[src/rtl/mc_pkg.sv]
`default_nettype none
// ============================================================================
//  Module   : mc_pkg
//  Purpose  : Shared types and constants for the multi-cycle MIPS control
//             sequencer: FSM state encoding, opcode/funct fields and ALU
//             operation codes.
//  Ports    : none (package)
//  Revision : 1.0 - initial release
// ============================================================================
package mc_pkg;

    // State encoding is visible on the sequencer's state port.
    typedef enum logic [2:0] {
        ST_RESET  = 3'd0,
        ST_FETCH  = 3'd1,
        ST_DECODE = 3'd2,
        ST_EXEC   = 3'd3,
        ST_WB     = 3'd4,
        ST_HALTED = 3'd5,
        ST_TRAP   = 3'd6
    } state_t;

    // Primary opcode field IR[31:26]
    localparam logic [5:0] OP_RTYPE = 6'h00;
    localparam logic [5:0] OP_ADDI  = 6'h08;

    // R-type function field IR[5:0]
    localparam logic [5:0] FN_ADD = 6'h20;
    localparam logic [5:0] FN_SUB = 6'h22;
    localparam logic [5:0] FN_AND = 6'h24;
    localparam logic [5:0] FN_OR  = 6'h25;
    localparam logic [5:0] FN_SLT = 6'h2A;

    // ALU operation codes driven on aluop
    localparam logic [2:0] ALU_AND = 3'b000;
    localparam logic [2:0] ALU_OR  = 3'b001;
    localparam logic [2:0] ALU_ADD = 3'b010;
    localparam logic [2:0] ALU_SUB = 3'b110;
    localparam logic [2:0] ALU_SLT = 3'b111;

endpackage
`default_nettype wire

[src/rtl/mc_decode.sv]
`default_nettype none
// ============================================================================
//  Module   : mc_decode
//  Purpose  : Combinational instruction decoder. Maps a 32-bit instruction
//             word to ALU control and a legality flag.
//  Ports    : i_ir          - instruction register contents
//             o_aluop       - ALU operation code
//             o_alu_src_imm - select sign-extended imm16 as ALU operand B
//             o_wr_en       - instruction writes the register file
//             o_legal       - instruction is decodable
//  Revision : 1.0 - initial release
// ============================================================================
module mc_decode
    import mc_pkg::*;
(
    input  logic [31:0] i_ir,
    output logic [2:0]  o_aluop,
    output logic        o_alu_src_imm,
    output logic        o_wr_en,
    output logic        o_legal
);

    logic [5:0] w_op;
    logic [5:0] w_funct;

    assign w_op    = i_ir[31:26];
    assign w_funct = i_ir[5:0];

    always_comb begin
        o_aluop       = ALU_AND;
        o_alu_src_imm = 1'b0;
        o_wr_en       = 1'b0;
        o_legal       = 1'b0;
        if (i_ir == 32'h0000_0000) begin
            // All-zero word is the canonical nop: legal but writes nothing,
            // even though it shares the R-type opcode.
            o_legal = 1'b1;
        end else if (w_op == OP_RTYPE) begin
            o_legal = 1'b1;
            o_wr_en = 1'b1;
            case (w_funct)
                FN_ADD:  o_aluop = ALU_ADD;
                FN_SUB:  o_aluop = ALU_SUB;
                FN_AND:  o_aluop = ALU_AND;
                FN_OR:   o_aluop = ALU_OR;
                FN_SLT:  o_aluop = ALU_SLT;
                default: begin
                    o_legal = 1'b0;
                    o_wr_en = 1'b0;
                end
            endcase
        end else if (w_op == OP_ADDI) begin
            o_legal       = 1'b1;
            o_wr_en       = 1'b1;
            o_aluop       = ALU_ADD;
            o_alu_src_imm = 1'b1;
        end
    end

endmodule
`default_nettype wire

[src/rtl/mc_sequencer.sv]
`default_nettype none
// ============================================================================
//  Module   : mc_sequencer
//  Purpose  : Multi-cycle control sequencer for the single-issue MIPS
//             datapath. Fetches over a req/ack handshake, latches the
//             instruction and steps it through DECODE, EXEC and WB with
//             one-cycle datapath strobes. Provides halt, illegal-instruction
//             trap, fetch watchdog and a retired-instruction counter.
//  Ports    : clk, rst (async, active-high)
//             instr, imem_ack      - instruction memory return
//             halt                 - level stop request
//             imem_req, ir_load    - fetch handshake / IR capture pulse
//             alu_en, aluop, alu_src_imm, regwrite, pc_en - datapath control
//             state                - current FSM state
//             illegal, timeout     - sticky trap causes
//             retired              - completed instruction count (wraps)
//  Revision : 1.0 - initial release
// ============================================================================
module mc_sequencer
    import mc_pkg::*;
#(
    parameter int RETIRE_W      = 32,
    parameter int FETCH_TIMEOUT = 16
) (
    input  logic                clk,
    input  logic                rst,
    input  logic [31:0]         instr,
    input  logic                imem_ack,
    input  logic                halt,
    output logic                imem_req,
    output logic                ir_load,
    output logic                alu_en,
    output logic [2:0]          aluop,
    output logic                alu_src_imm,
    output logic                regwrite,
    output logic                pc_en,
    output logic [2:0]          state,
    output logic                illegal,
    output logic                timeout,
    output logic [RETIRE_W-1:0] retired
);

    // Watchdog counts ack-less FETCH cycles already spent; it must hold
    // values up to FETCH_TIMEOUT-1.
    localparam int c_WD_W = (FETCH_TIMEOUT > 1) ? $clog2(FETCH_TIMEOUT) : 1;
    localparam logic [c_WD_W-1:0] c_WD_LAST = c_WD_W'(FETCH_TIMEOUT - 1);

    state_t              r_state;
    logic [31:0]         r_ir;
    logic [c_WD_W-1:0]   r_wdog;
    logic [RETIRE_W-1:0] r_retired;
    logic                r_illegal;
    logic                r_timeout;

    logic [2:0]          w_aluop;
    logic                w_alu_src_imm;
    logic                w_wr_en;
    logic                w_legal;

    mc_decode u_decode (
        .i_ir          (r_ir),
        .o_aluop       (w_aluop),
        .o_alu_src_imm (w_alu_src_imm),
        .o_wr_en       (w_wr_en),
        .o_legal       (w_legal)
    );

    always_ff @(posedge clk or posedge rst) begin
        if (rst) begin
            r_state   <= ST_RESET;
            r_ir      <= '0;
            r_wdog    <= '0;
            r_retired <= '0;
            r_illegal <= 1'b0;
            r_timeout <= 1'b0;
        end else begin
            case (r_state)
                ST_RESET: begin
                    r_state <= ST_FETCH;
                    r_wdog  <= '0;
                end
                ST_FETCH: begin
                    // Ack is checked first: it beats halt, and an ack on the
                    // final watchdog cycle is still accepted.
                    if (imem_ack) begin
                        r_ir    <= instr;
                        r_state <= ST_DECODE;
                    end else if (halt) begin
                        r_state <= ST_HALTED;
                    end else if (r_wdog == c_WD_LAST) begin
                        r_state   <= ST_TRAP;
                        r_timeout <= 1'b1;
                    end else begin
                        r_wdog <= r_wdog + c_WD_W'(1);
                    end
                end
                ST_DECODE: begin
                    if (w_legal) begin
                        r_state <= ST_EXEC;
                    end else begin
                        r_state   <= ST_TRAP;
                        r_illegal <= 1'b1;
                    end
                end
                ST_EXEC: begin
                    r_state <= ST_WB;
                end
                ST_WB: begin
                    r_retired <= r_retired + RETIRE_W'(1);
                    r_state   <= ST_FETCH;
                    r_wdog    <= '0;
                end
                ST_HALTED: begin
                    if (!halt) begin
                        r_state <= ST_FETCH;
                        r_wdog  <= '0;
                    end
                end
                ST_TRAP: begin
                    r_state <= ST_TRAP;
                end
                default: begin
                    r_state <= ST_RESET;
                end
            endcase
        end
    end

    // Moore outputs decoded from registered state and IR only, so an
    // asynchronous reset forces every strobe low in the same cycle.
    always_comb begin
        imem_req    = 1'b0;
        alu_en      = 1'b0;
        aluop       = 3'b000;
        alu_src_imm = 1'b0;
        regwrite    = 1'b0;
        pc_en       = 1'b0;
        case (r_state)
            ST_FETCH: begin
                imem_req = 1'b1;
            end
            ST_EXEC: begin
                alu_en      = 1'b1;
                aluop       = w_aluop;
                alu_src_imm = w_alu_src_imm;
            end
            ST_WB: begin
                aluop       = w_aluop;
                alu_src_imm = w_alu_src_imm;
                regwrite    = w_wr_en;
                pc_en       = 1'b1;
            end
            default: begin
                imem_req = 1'b0;
            end
        endcase
    end

    assign ir_load = (r_state == ST_FETCH) && imem_ack;
    assign state   = r_state;
    assign illegal = r_illegal;
    assign timeout = r_timeout;
    assign retired = r_retired;

endmodule
`default_nettype wire

[config.mk]
export PLATFORM = ihp-sg13g2
export DESIGN_NAME = mc_sequencer
export DESIGN_NICKNAME = d
export VERILOG_FILES = /design/src/rtl/mc_pkg.sv /design/src/rtl/mc_decode.sv /design/src/rtl/mc_sequencer.sv
export SDC_FILE = /design/constraint.sdc
export NUM_CORES = 1
export LEC_CHECK = 0
export ABC_CLOCK_PERIOD_IN_PS = 2000
export BUFFER_PORTS_ARGS = -buffer_cell sg13g2_buf_2
export CORE_MARGIN = 20
export CORE_UTILIZATION = 44
export DETAILED_ROUTE_END_ITERATION = 10
export PLACE_DENSITY_LB_ADDON = 0.25
export SLEW_MARGIN = 10
export SYNTH_ARGS = -nofsm -noshare
export SYNTH_HDL_FRONTEND = slang
export SYNTH_SLANG_ARGS = --single-unit
[constraint.sdc]
create_clock -name clk -period 2 [get_ports clk]
set_clock_uncertainty 0.15 [all_clocks]
set_input_delay 0 -clock clk [delete_from_list [all_inputs] [get_ports clk]]
set_output_delay 0 -clock clk [all_outputs]
set_load 0.1 [all_outputs]
==> results by group, run 1 <==
Critical path
  – Capturing point of the worst reg2reg path: r_ir[1]$_DFFE_PP0P_
  – CP max-delay cell: dfrbpq_1
  – FF-to-FF path depth: 6
  – Reg2Reg Launch Point: state[2]$_DFFE_PP0P_
  – WP data required: approximately 1.9 ns
  – Crit-path max cell delay: approximately 0.23 ns
  – CP Max Fanout: 8
  – CP Launch Type: register
  – CP Class: reg2out
  – R2R Setup Slk: 0.29 ns
  – CP Cell Sequence: nor2b_1 > nand2b_1 > inv_4 > and2_1 > buf_2 > buf_4
  – Worst Setup End Kind: output port
  – Crit path DAT: about 1.6 ns

STA
  – Least-Margin Pin Slew: roughly 0.36 ns
  – Max-fanout violation count: 1
  – Final setup TNS: 0 ns
  – Fmax: 571.9 MHz
  – Final worst path period need: 1.749 ns
  – Max Slew Vio Count: 0
  – Relative slew slack: a little under nine tenths
  – Fin crit share: between 80% and 90%
  – RSZ-0062 raised after global routing: no
  – Final setup vio count: 0
  – Final hold viol count: 0

Synthesis
  – Post-synthesis sequential area ratio: ~60%
  – FF+latch count, synth: 73
  – Synth Cell Area: 5962 sq um
  – Synth unique cells: 28
  – Top-count cell post-synth: dfrbpq_1
  – Area contributors post-synth: dfrbpq_1, mux2_1, xnor2_1, xor2_1, nand4_1
  – Yosys top cell area share: between 50% and 60%
  – Ys flop type: dfrbpq_1
  – Syn_nets: about 320
  – Synth warnings: 1
  – Most frequent cells after synthesis: dfrbpq_1, mux2_1, inv_1
  – Avg Cell Area, Syn: roughly 21 sq um
  – Synth area leader: dfrbpq_1
  – Post-Syn Instances: around 290

CTS
  – CTS root buf: buf_4
  – CTS sink cnt: 73
  – Postcts setup bufs: 0
  – Clock buffer depth: 2
  – H-tree levels: 4
  – CTS tree: done
  – Total CTS buffers: 17
  – Clock Latency Late Sink: 0.33 ns
  – Reg clk slew, reported paths: about 0.03 ns

Run
  – MaxCap Viol Count: 0

GRT
  – Remaining Overflow, GRT: 0
  – GR Layer Usage Metal2: around 18%
  – Number of global-route vias before repair: between 2,000 and 3,000
  – Grt Metal4 use: 0%
  – Antenna violations before repair: 0
  – Most used routing layer: Metal2
  – All-Layer GR Usage: under 10%
  – Metal3 Use GR: about a tenth
  – Largest net degree at the start of global routing: 17
  – First-pass GRT wire length: approximately 18,000 um

Floorplanning
  – TAP cells: 0
  – CORE AREA: 13,170 sq um
  – Die Height: about 160 um
  – Die width: ~160 um
  – Starting Density: 45.26%
  – Num rows: 30
  – Ports: 82
  – Die ar.: 24,460 sq um

Detailed routing
  – Pre-Repair DR Iteration Count: 4
  – Routed via count: between 2,000 and 3,000
  – WL Metal3: between 4000 and 5000 um
  – 1st-iter DRT viols: 101
  – Antenna-violating nets left: 0
  – # DRC: 0
  – Metal4 routed WL: around 160 um
  – Metal2 Wirelength: 6373 um
  – Drt wl/cell: roughly 26 um
  – DRT Wirelength: between 10,000 and 15,000 um
  – Vias/cell: roughly 5.7

Layout
  – Design Area, Final: between 7000 and 8000 sq um
  – Nets: about 470
  – Ratio of cells with drive above 1 in the final layout: about a quarter
  – Area grow syn2layout: 31.98%
  – ANT cells: 0
  – Final std cells w/o fill: around 440

Placement
  – Port Buffers: 81
  – Dpl cell area: between 6000 and 7000 sq um
  – Final HPWL from detailed placement: between 8000 and 9000 um
  – Placed Instances: 380
  – Placer Congestion: 0.5208

Pwr
  – Pwr per Cell Area: 628.8 nW/um^2
  – Peak VDD IR: slightly below 0.007 V
  – Leak: about 390 nW

Min path
  – Hold_sp: instr[5]
  – WHS Path Cells: 4
  – Worst Hold End: r_ir[5]$_DFFE_PP0P_
  – Worst min path class: in2reg

Status
  – Status: finished with violations
  – Failing checks: max-fanout violations
## critical path, delay by kind of cell, from the launching register on
family                 cells  cell delay (ns)
and+or+nand+nor            3             0.56
DFF                        1             0.23
buffers and inverters      3             0.46
## logic make-up after synthesis
| logic type | count (synthesis) | synth area share, % |
|---|---|---|
| DFF | 73 | 59.98 |
| xor gates and xnor gates | 32 | 7.791 |
| buffers and inverters | 27 | 2.922 |
| muxes | 32 | 9.738 |
| AOI/OAI and AO/OA | 22 | 3.773 |
| and+or+nand+nor | 99 | 15.79 |
## routing by layer
metal | share of wire [%] | vias to the layer above
Metal5 | 0 | -
Metal1 | - | 1365
Metal4 | 1.4 | 0
Metal2 | 56 | 1111
Metal3 | 43 | 32
## repair_timing
item / 4_1_cts / 5_1_grt
endpoints found under the setup margin: 0 / 1
hold buffers: 39 / 0
gates resized for setup: 0 / 2
hold endpoints to repair: 55 / 0
## flip-flops by register name, indices dropped and copies added (netlist names)
name / count
state: 3
retired: 32
r_ir: 32
timeout: 1
illegal: 1
r_wdog: 4
## layout make-up
| class | instances | area [sq um] |
|---|---|---|
| Timing Repair Buffer | 141 | 1537 |
| Clock buffer | 17 | 391.9 |
| Sequential cell | 73 | 3576 |
| Fill cell | 668 | 5303 |
| Clock inverter | 7 | 38.10 |
| Multi-Input combinational cell | 185 | 2212 |
| Inverter | 20 | 114.3 |
## power by group
group	internal (mW)	total, mW	switching [mW]
clock	0.612	0.996	0.383
sequential	2.55	2.75	0.204
combinational	0.519	1.20	0.681
## cells in the final DEF, fill, tap and decap left out, drive strengths merged, types with 9 or more instances in the layout
master       synthesis  final
mux2                32     32
a21oi                9      9
nand3                9      9
nand2               17     17
nor4                 9      9
inv                 20     27
xor2                14     14
nor3                13     13
dlygate4sd3          0     39
nand4               15     15
xnor2               18     18
buf                  7    119
dfrbpq              73     73
nor2                12     12
## stage by stage
step | power, mW | utilization [%] | hold WS (ns) | worst slack [ns]
3_5_place_dp | 3.882 | 51.58 | 0.01839 | 0.3596
5_1_grt | 5.162 | 59.74 | 0.04891 | 0.07779
6_report | 4.948 | 59.74 | 0.06806 | 0.2513
4_1_cts | 4.970 | 59.68 | 0.03689 | 0.07249
2_1_floorplan | 3.629 | - | -0.05443 | 0.03331
3_3_place_gp | 3.863 | 51.58 | 0.01704 | 0.4036
## worst max path at each step
| stage | start | endpoint | slack, ns | cells after the start |
|---|---|---|---|---|
| floorplan | state[0]$_DFFE_PP0P_ | r_ir[29]$_DFFE_PP0P_ | 0.03 | 7 |
| global placement | state[2]$_DFFE_PP0P_ | r_ir[18]$_DFFE_PP0P_ | 0.40 | 6 |
| detailed placement | retired[0]$_DFFE_PP0P_ | retired[23]$_DFFE_PP0P_ | 0.36 | 6 |
| CTS | state[2]$_DFFE_PP0P_ | ir_load | 0.07 | 6 |
| global route | state[2]$_DFFE_PP0P_ | ir_load | 0.08 | 6 |
| finish | state[2]$_DFFE_PP0P_ | ir_load | 0.25 | 6 |
(Power assumes the default switching activity.)
==> run 2, diff against run 1 <==
--- a/config.mk
+++ b/config.mk
@@ -5,11 +5,14 @@
 export SDC_FILE = /design/constraint.sdc
 export NUM_CORES = 1
 export LEC_CHECK = 0
-export ABC_CLOCK_PERIOD_IN_PS = 2000
+export ABC_CLOCK_PERIOD_IN_PS = 2200
 export BUFFER_PORTS_ARGS = -buffer_cell sg13g2_buf_2
+export CELL_PAD_IN_SITES_DETAIL_PLACEMENT = 0
+export CELL_PAD_IN_SITES_GLOBAL_PLACEMENT = 1
 export CORE_MARGIN = 20
 export CORE_UTILIZATION = 44
 export DETAILED_ROUTE_END_ITERATION = 10
+export HOLD_SLACK_MARGIN = 0.12
 export PLACE_DENSITY_LB_ADDON = 0.25
 export SLEW_MARGIN = 10
 export SYNTH_ARGS = -nofsm -noshare
==> constraint.sdc (replaced) <==
create_clock -name clk -period 2.2 [get_ports clk]
set_clock_uncertainty 0.15 [all_clocks]
set_input_delay 0 -clock clk [delete_from_list [all_inputs] [get_ports clk]]
set_output_delay 0 -clock clk [all_outputs]
set_load 0.1 [all_outputs]
==> run 2 against run 1 <==
Design area grew 10%. Clock power fell by 7.8%. Largest power group unchanged. The run still ends with max-fanout violations unresolved. Via count up 8.8%. Non-clock buffer count rose by 50. Final cell count increased by 11%. Worst setup slack lost 0.10 ns. Critical path depth is 3 higher.
==> results by group, run 2 (synthesis results as in run 1) <==
Pwr
  – Peak VDD IR: 0.008123 V (was 0.006833 V)
  – Cell Int Power: 3.570 mW (was 3.680 mW)
  – Leak: 361.0 nW (was 389.9 nW)
  – Pwr per Cell Area: 554.1 nW/um^2 (was 628.8 nW/um^2)
  – NetSw: 1.247 mW (was 1.268 mW)
  – Pwr Total: 4.818 mW (was 4.948 mW)
  – Clk pwr share: 19.1% (was 20.1%)
  – Sw frac: 25.88% (was 25.63%)
  – Logic pwr share: 28.6% (was 24.3%)
  – Flop pwr share: 52.3% (was 55.6%)

Layout
  – ANT cells: 0 (unchanged)
  – Ratio of cells with drive above 1 in the final layout: 22.11% (was 24.15%)
  – Most common cell after layout, fill and taps aside: dlygate4sd3_1 (was buf_2)
  – Leading cell types in the layout, fill and taps excluded: dlygate4sd3_1, buf_2, dfrbpq_1, mux2_1, inv_1 (was buf_2, dfrbpq_1, dlygate4sd3_1, mux2_1, inv_1)
  – Design Area, Final: 8695 sq um (was 7869 sq um)
  – Nets: 524 (was 474)
  – Area grow syn2layout: 45.83% (was 31.98%)

STA
  – RSZ-0062 raised after global routing: no (unchanged)
  – Final setup vio count: 0 (unchanged)
  – Fmax: 487.2 MHz
  – Fin crit share: 93.30%
  – Max-fanout violation count: 1 (unchanged)
  – Final hold viol count: 0 (unchanged)
  – Max Slew Vio Count: 0 (unchanged)
  – Final worst path period need: 2.053 ns
  – Relative slew slack: 85.18% (was 85.82%)
  – Least-Margin Pin Slew: 0.3717 ns (was 0.3556 ns)
  – Final setup TNS: 0 ns (unchanged)

GRT
  – First-pass GRT wire length: 20,180 um (was 18,080 um)
  – Largest net degree at the start of global routing: 17 (unchanged)
  – Number of global-route vias before repair: 2,864 (was 2,650)
  – All-Layer GR Usage: 7.494% (was 6.719%)
  – Remaining Overflow, GRT: 0 (unchanged)
  – Antenna violations before repair: 0 (unchanged)

CTS
  – H-tree levels: 4 (unchanged)
  – Clock buffer depth: 2 (unchanged)
  – CTS sink cnt: 73 (unchanged)
  – Reg clk slew, reported paths: 0.03 ns (about the same)
  – Total CTS buffers: 17 (unchanged)
  – CTS root buf: buf_4 (unchanged)
  – CTS tree: done (unchanged)
  – Postcts setup bufs: 0 (unchanged)
  – Clock Latency Late Sink: 0.33 ns (about the same)

Floorplanning
  – Die ar.: 24,460 sq um (unchanged)
  – Starting Density: 45.26% (unchanged)
  – Ports: 82 (unchanged)
  – Num rows: 30 (unchanged)
  – Die width: 156.4 um (unchanged)
  – Die Height: 156.4 um (unchanged)
  – TAP cells: 0 (unchanged)
  – CORE AREA: 13,170 sq um (unchanged)

Detailed routing
  – Vias/cell: 5.535 (was 5.661)
  – Drt wl/cell: 26.77 um (was 25.87 um)
  – Antenna-violating nets left: 0 (unchanged)
  – Pre-Repair DR Iteration Count: 4 (unchanged)
  – 1st-iter DRT viols: 119 (was 101)
  – Routed via count: 2,729 (was 2,508)
  – DRT Wirelength: 13,200 um (was 11,460 um)
  – # DRC: 0 (unchanged)

Critical path
  – FF-to-FF path depth: 9 (was 6)
  – Crit-path max cell delay: 0.39 ns (was 0.23 ns)
  – CP Class: reg2reg (was reg2out)
  – Crit path DAT: 2.11 ns (was 1.60 ns)
  – Worst Setup End Kind: register (was output port)
  – R2R Setup Slk: 0.15 ns (was 0.29 ns)
  – CP Launch Type: register (unchanged)
  – WP data required: 2.26 ns (was 1.85 ns)
  – CP Cell Sequence: nor2b_2 > nand2b_2 > inv_2 > and2_1 > buf_2 > nand2_1 > dlygate4sd3_1 > o21ai_1 > dlygate4sd3_1 (was nor2b_1 > nand2b_1 > inv_4 > and2_1 > buf_2 > buf_4)
  – Capturing point of the worst reg2reg path: r_ir[5]$_DFFE_PP0P_ (was r_ir[1]$_DFFE_PP0P_)
  – Reg2Reg Launch Point: state[2]$_DFFE_PP0P_ (unchanged)
  – Critical Path Sink: r_ir[5]$_DFFE_PP0P_ (was ir_load)
  – Worst Setup SP: state[2]$_DFFE_PP0P_ (unchanged)
  – CP Max Fanout: 8 (unchanged)
  – CP max-delay cell: dlygate4sd3_1 (was dfrbpq_1)
  – CP most frequent cell: dlygate4sd3_1

Min path
  – Worst min path class: reg2reg (was in2reg)
  – Hold_sp: retired[31]$_DFFE_PP0P_ (was instr[5])

Status
  – Status: finished with violations (unchanged)
  – Failing checks: max-fanout violations (unchanged)

Placement
  – Dpl cell area: 6784 sq um (was 6795 sq um)
  – Placer Congestion: 0.5192 (was 0.5208)
  – Port Buffers: 81 (unchanged)
  – Final HPWL from detailed placement: 8185 um (was 8427 um)

Run
  – MaxCap Viol Count: 0 (unchanged)
## run 2: cell count changes in the layout (fill, tap and decap cells not counted), sizes merged
cell,change
buf,-1
dlygate4sd3,+51
## run 2: repair_timing
item,4_1_cts,5_1_grt
endpoints found under the setup margin,0,1
hold buffers,90,0
hold endpoints to repair,56,0
resized for setup,0,3
## run 2: per-stage QoR
stage / hold WS, ns / setup WS [ns] / util [%] / cells
floorplan: -0.05443 / 0.06921 / - / 285
global placement: 0.01751 / 0.5425 / 51.50 / 379
detailed placement: 0.02070 / 0.5371 / 51.50 / 379
CTS: 0.1333 / 0.01479 / 65.92 / 493
global route: 0.1389 / 0.006736 / 66.01 / 493
finish: 0.1294 / 0.1475 / 66.01 / 493
## run 2: metal layers
layer | vias to the layer above | wire length, um | track usage, %
Metal5 | - | 0 | 0
Metal4 | 0 | 192 | 0.2469
Metal3 | 33 | 5244 | 10.58
Metal2 | 1238 | 7759 | 20.38
Metal1 | 1458 | - | -
## run 2: how the worst min path moves through the flow
stage | endpoint | slack [ns] | cells past startpoint
after CTS | retired[31]$_DFFE_PP0P_ | 0.13 | 1
final | retired[31]$_DFFE_PP0P_ | 0.13 | 1
after floorplan | r_ir[5]$_DFFE_PP0P_ | -0.05 | 2
after detailed placement | r_ir[5]$_DFFE_PP0P_ | 0.02 | 3
after global routing | retired[31]$_DFFE_PP0P_ | 0.14 | 1
after global placement | r_ir[5]$_DFFE_PP0P_ | 0.02 | 3
## run 2: power by group through the flow
| stage | logic, mW | registers [mW] | clock network, mW |
|---|---|---|---|
| after floorplan | 0.598 | 2.69 | 0 |
| after global placement | 1.00 | 2.51 | 0 |
| after detailed placement | 1.01 | 2.52 | 0 |
| after CTS | 1.33 | 2.51 | 0.931 |
| after global routing | 1.46 | 2.56 | 0.983 |
| final | 1.38 | 2.52 | 0.918 |
## run 2: critical path: cells and delay by family, from the launching register on
| kind | cells | cell delay [ns] |
|---|---|---|
| AO/OA/AOI/OAI | 1 | 0.04 |
| buffers and inverters | 4 | 1.02 |
| flip-flops | 1 | 0.24 |
| AND/OR/NAND/NOR | 4 | 0.48 |
## run 2: area by class of cell
class,count,area [sq um]
clock buffers,17,391.9
clock inverters,7,38.10
fillers,590,4478
inverters,20,110.7
multi-input cells,185,2221
flip-flops and latches,73,3576
repair buffers,191,2357
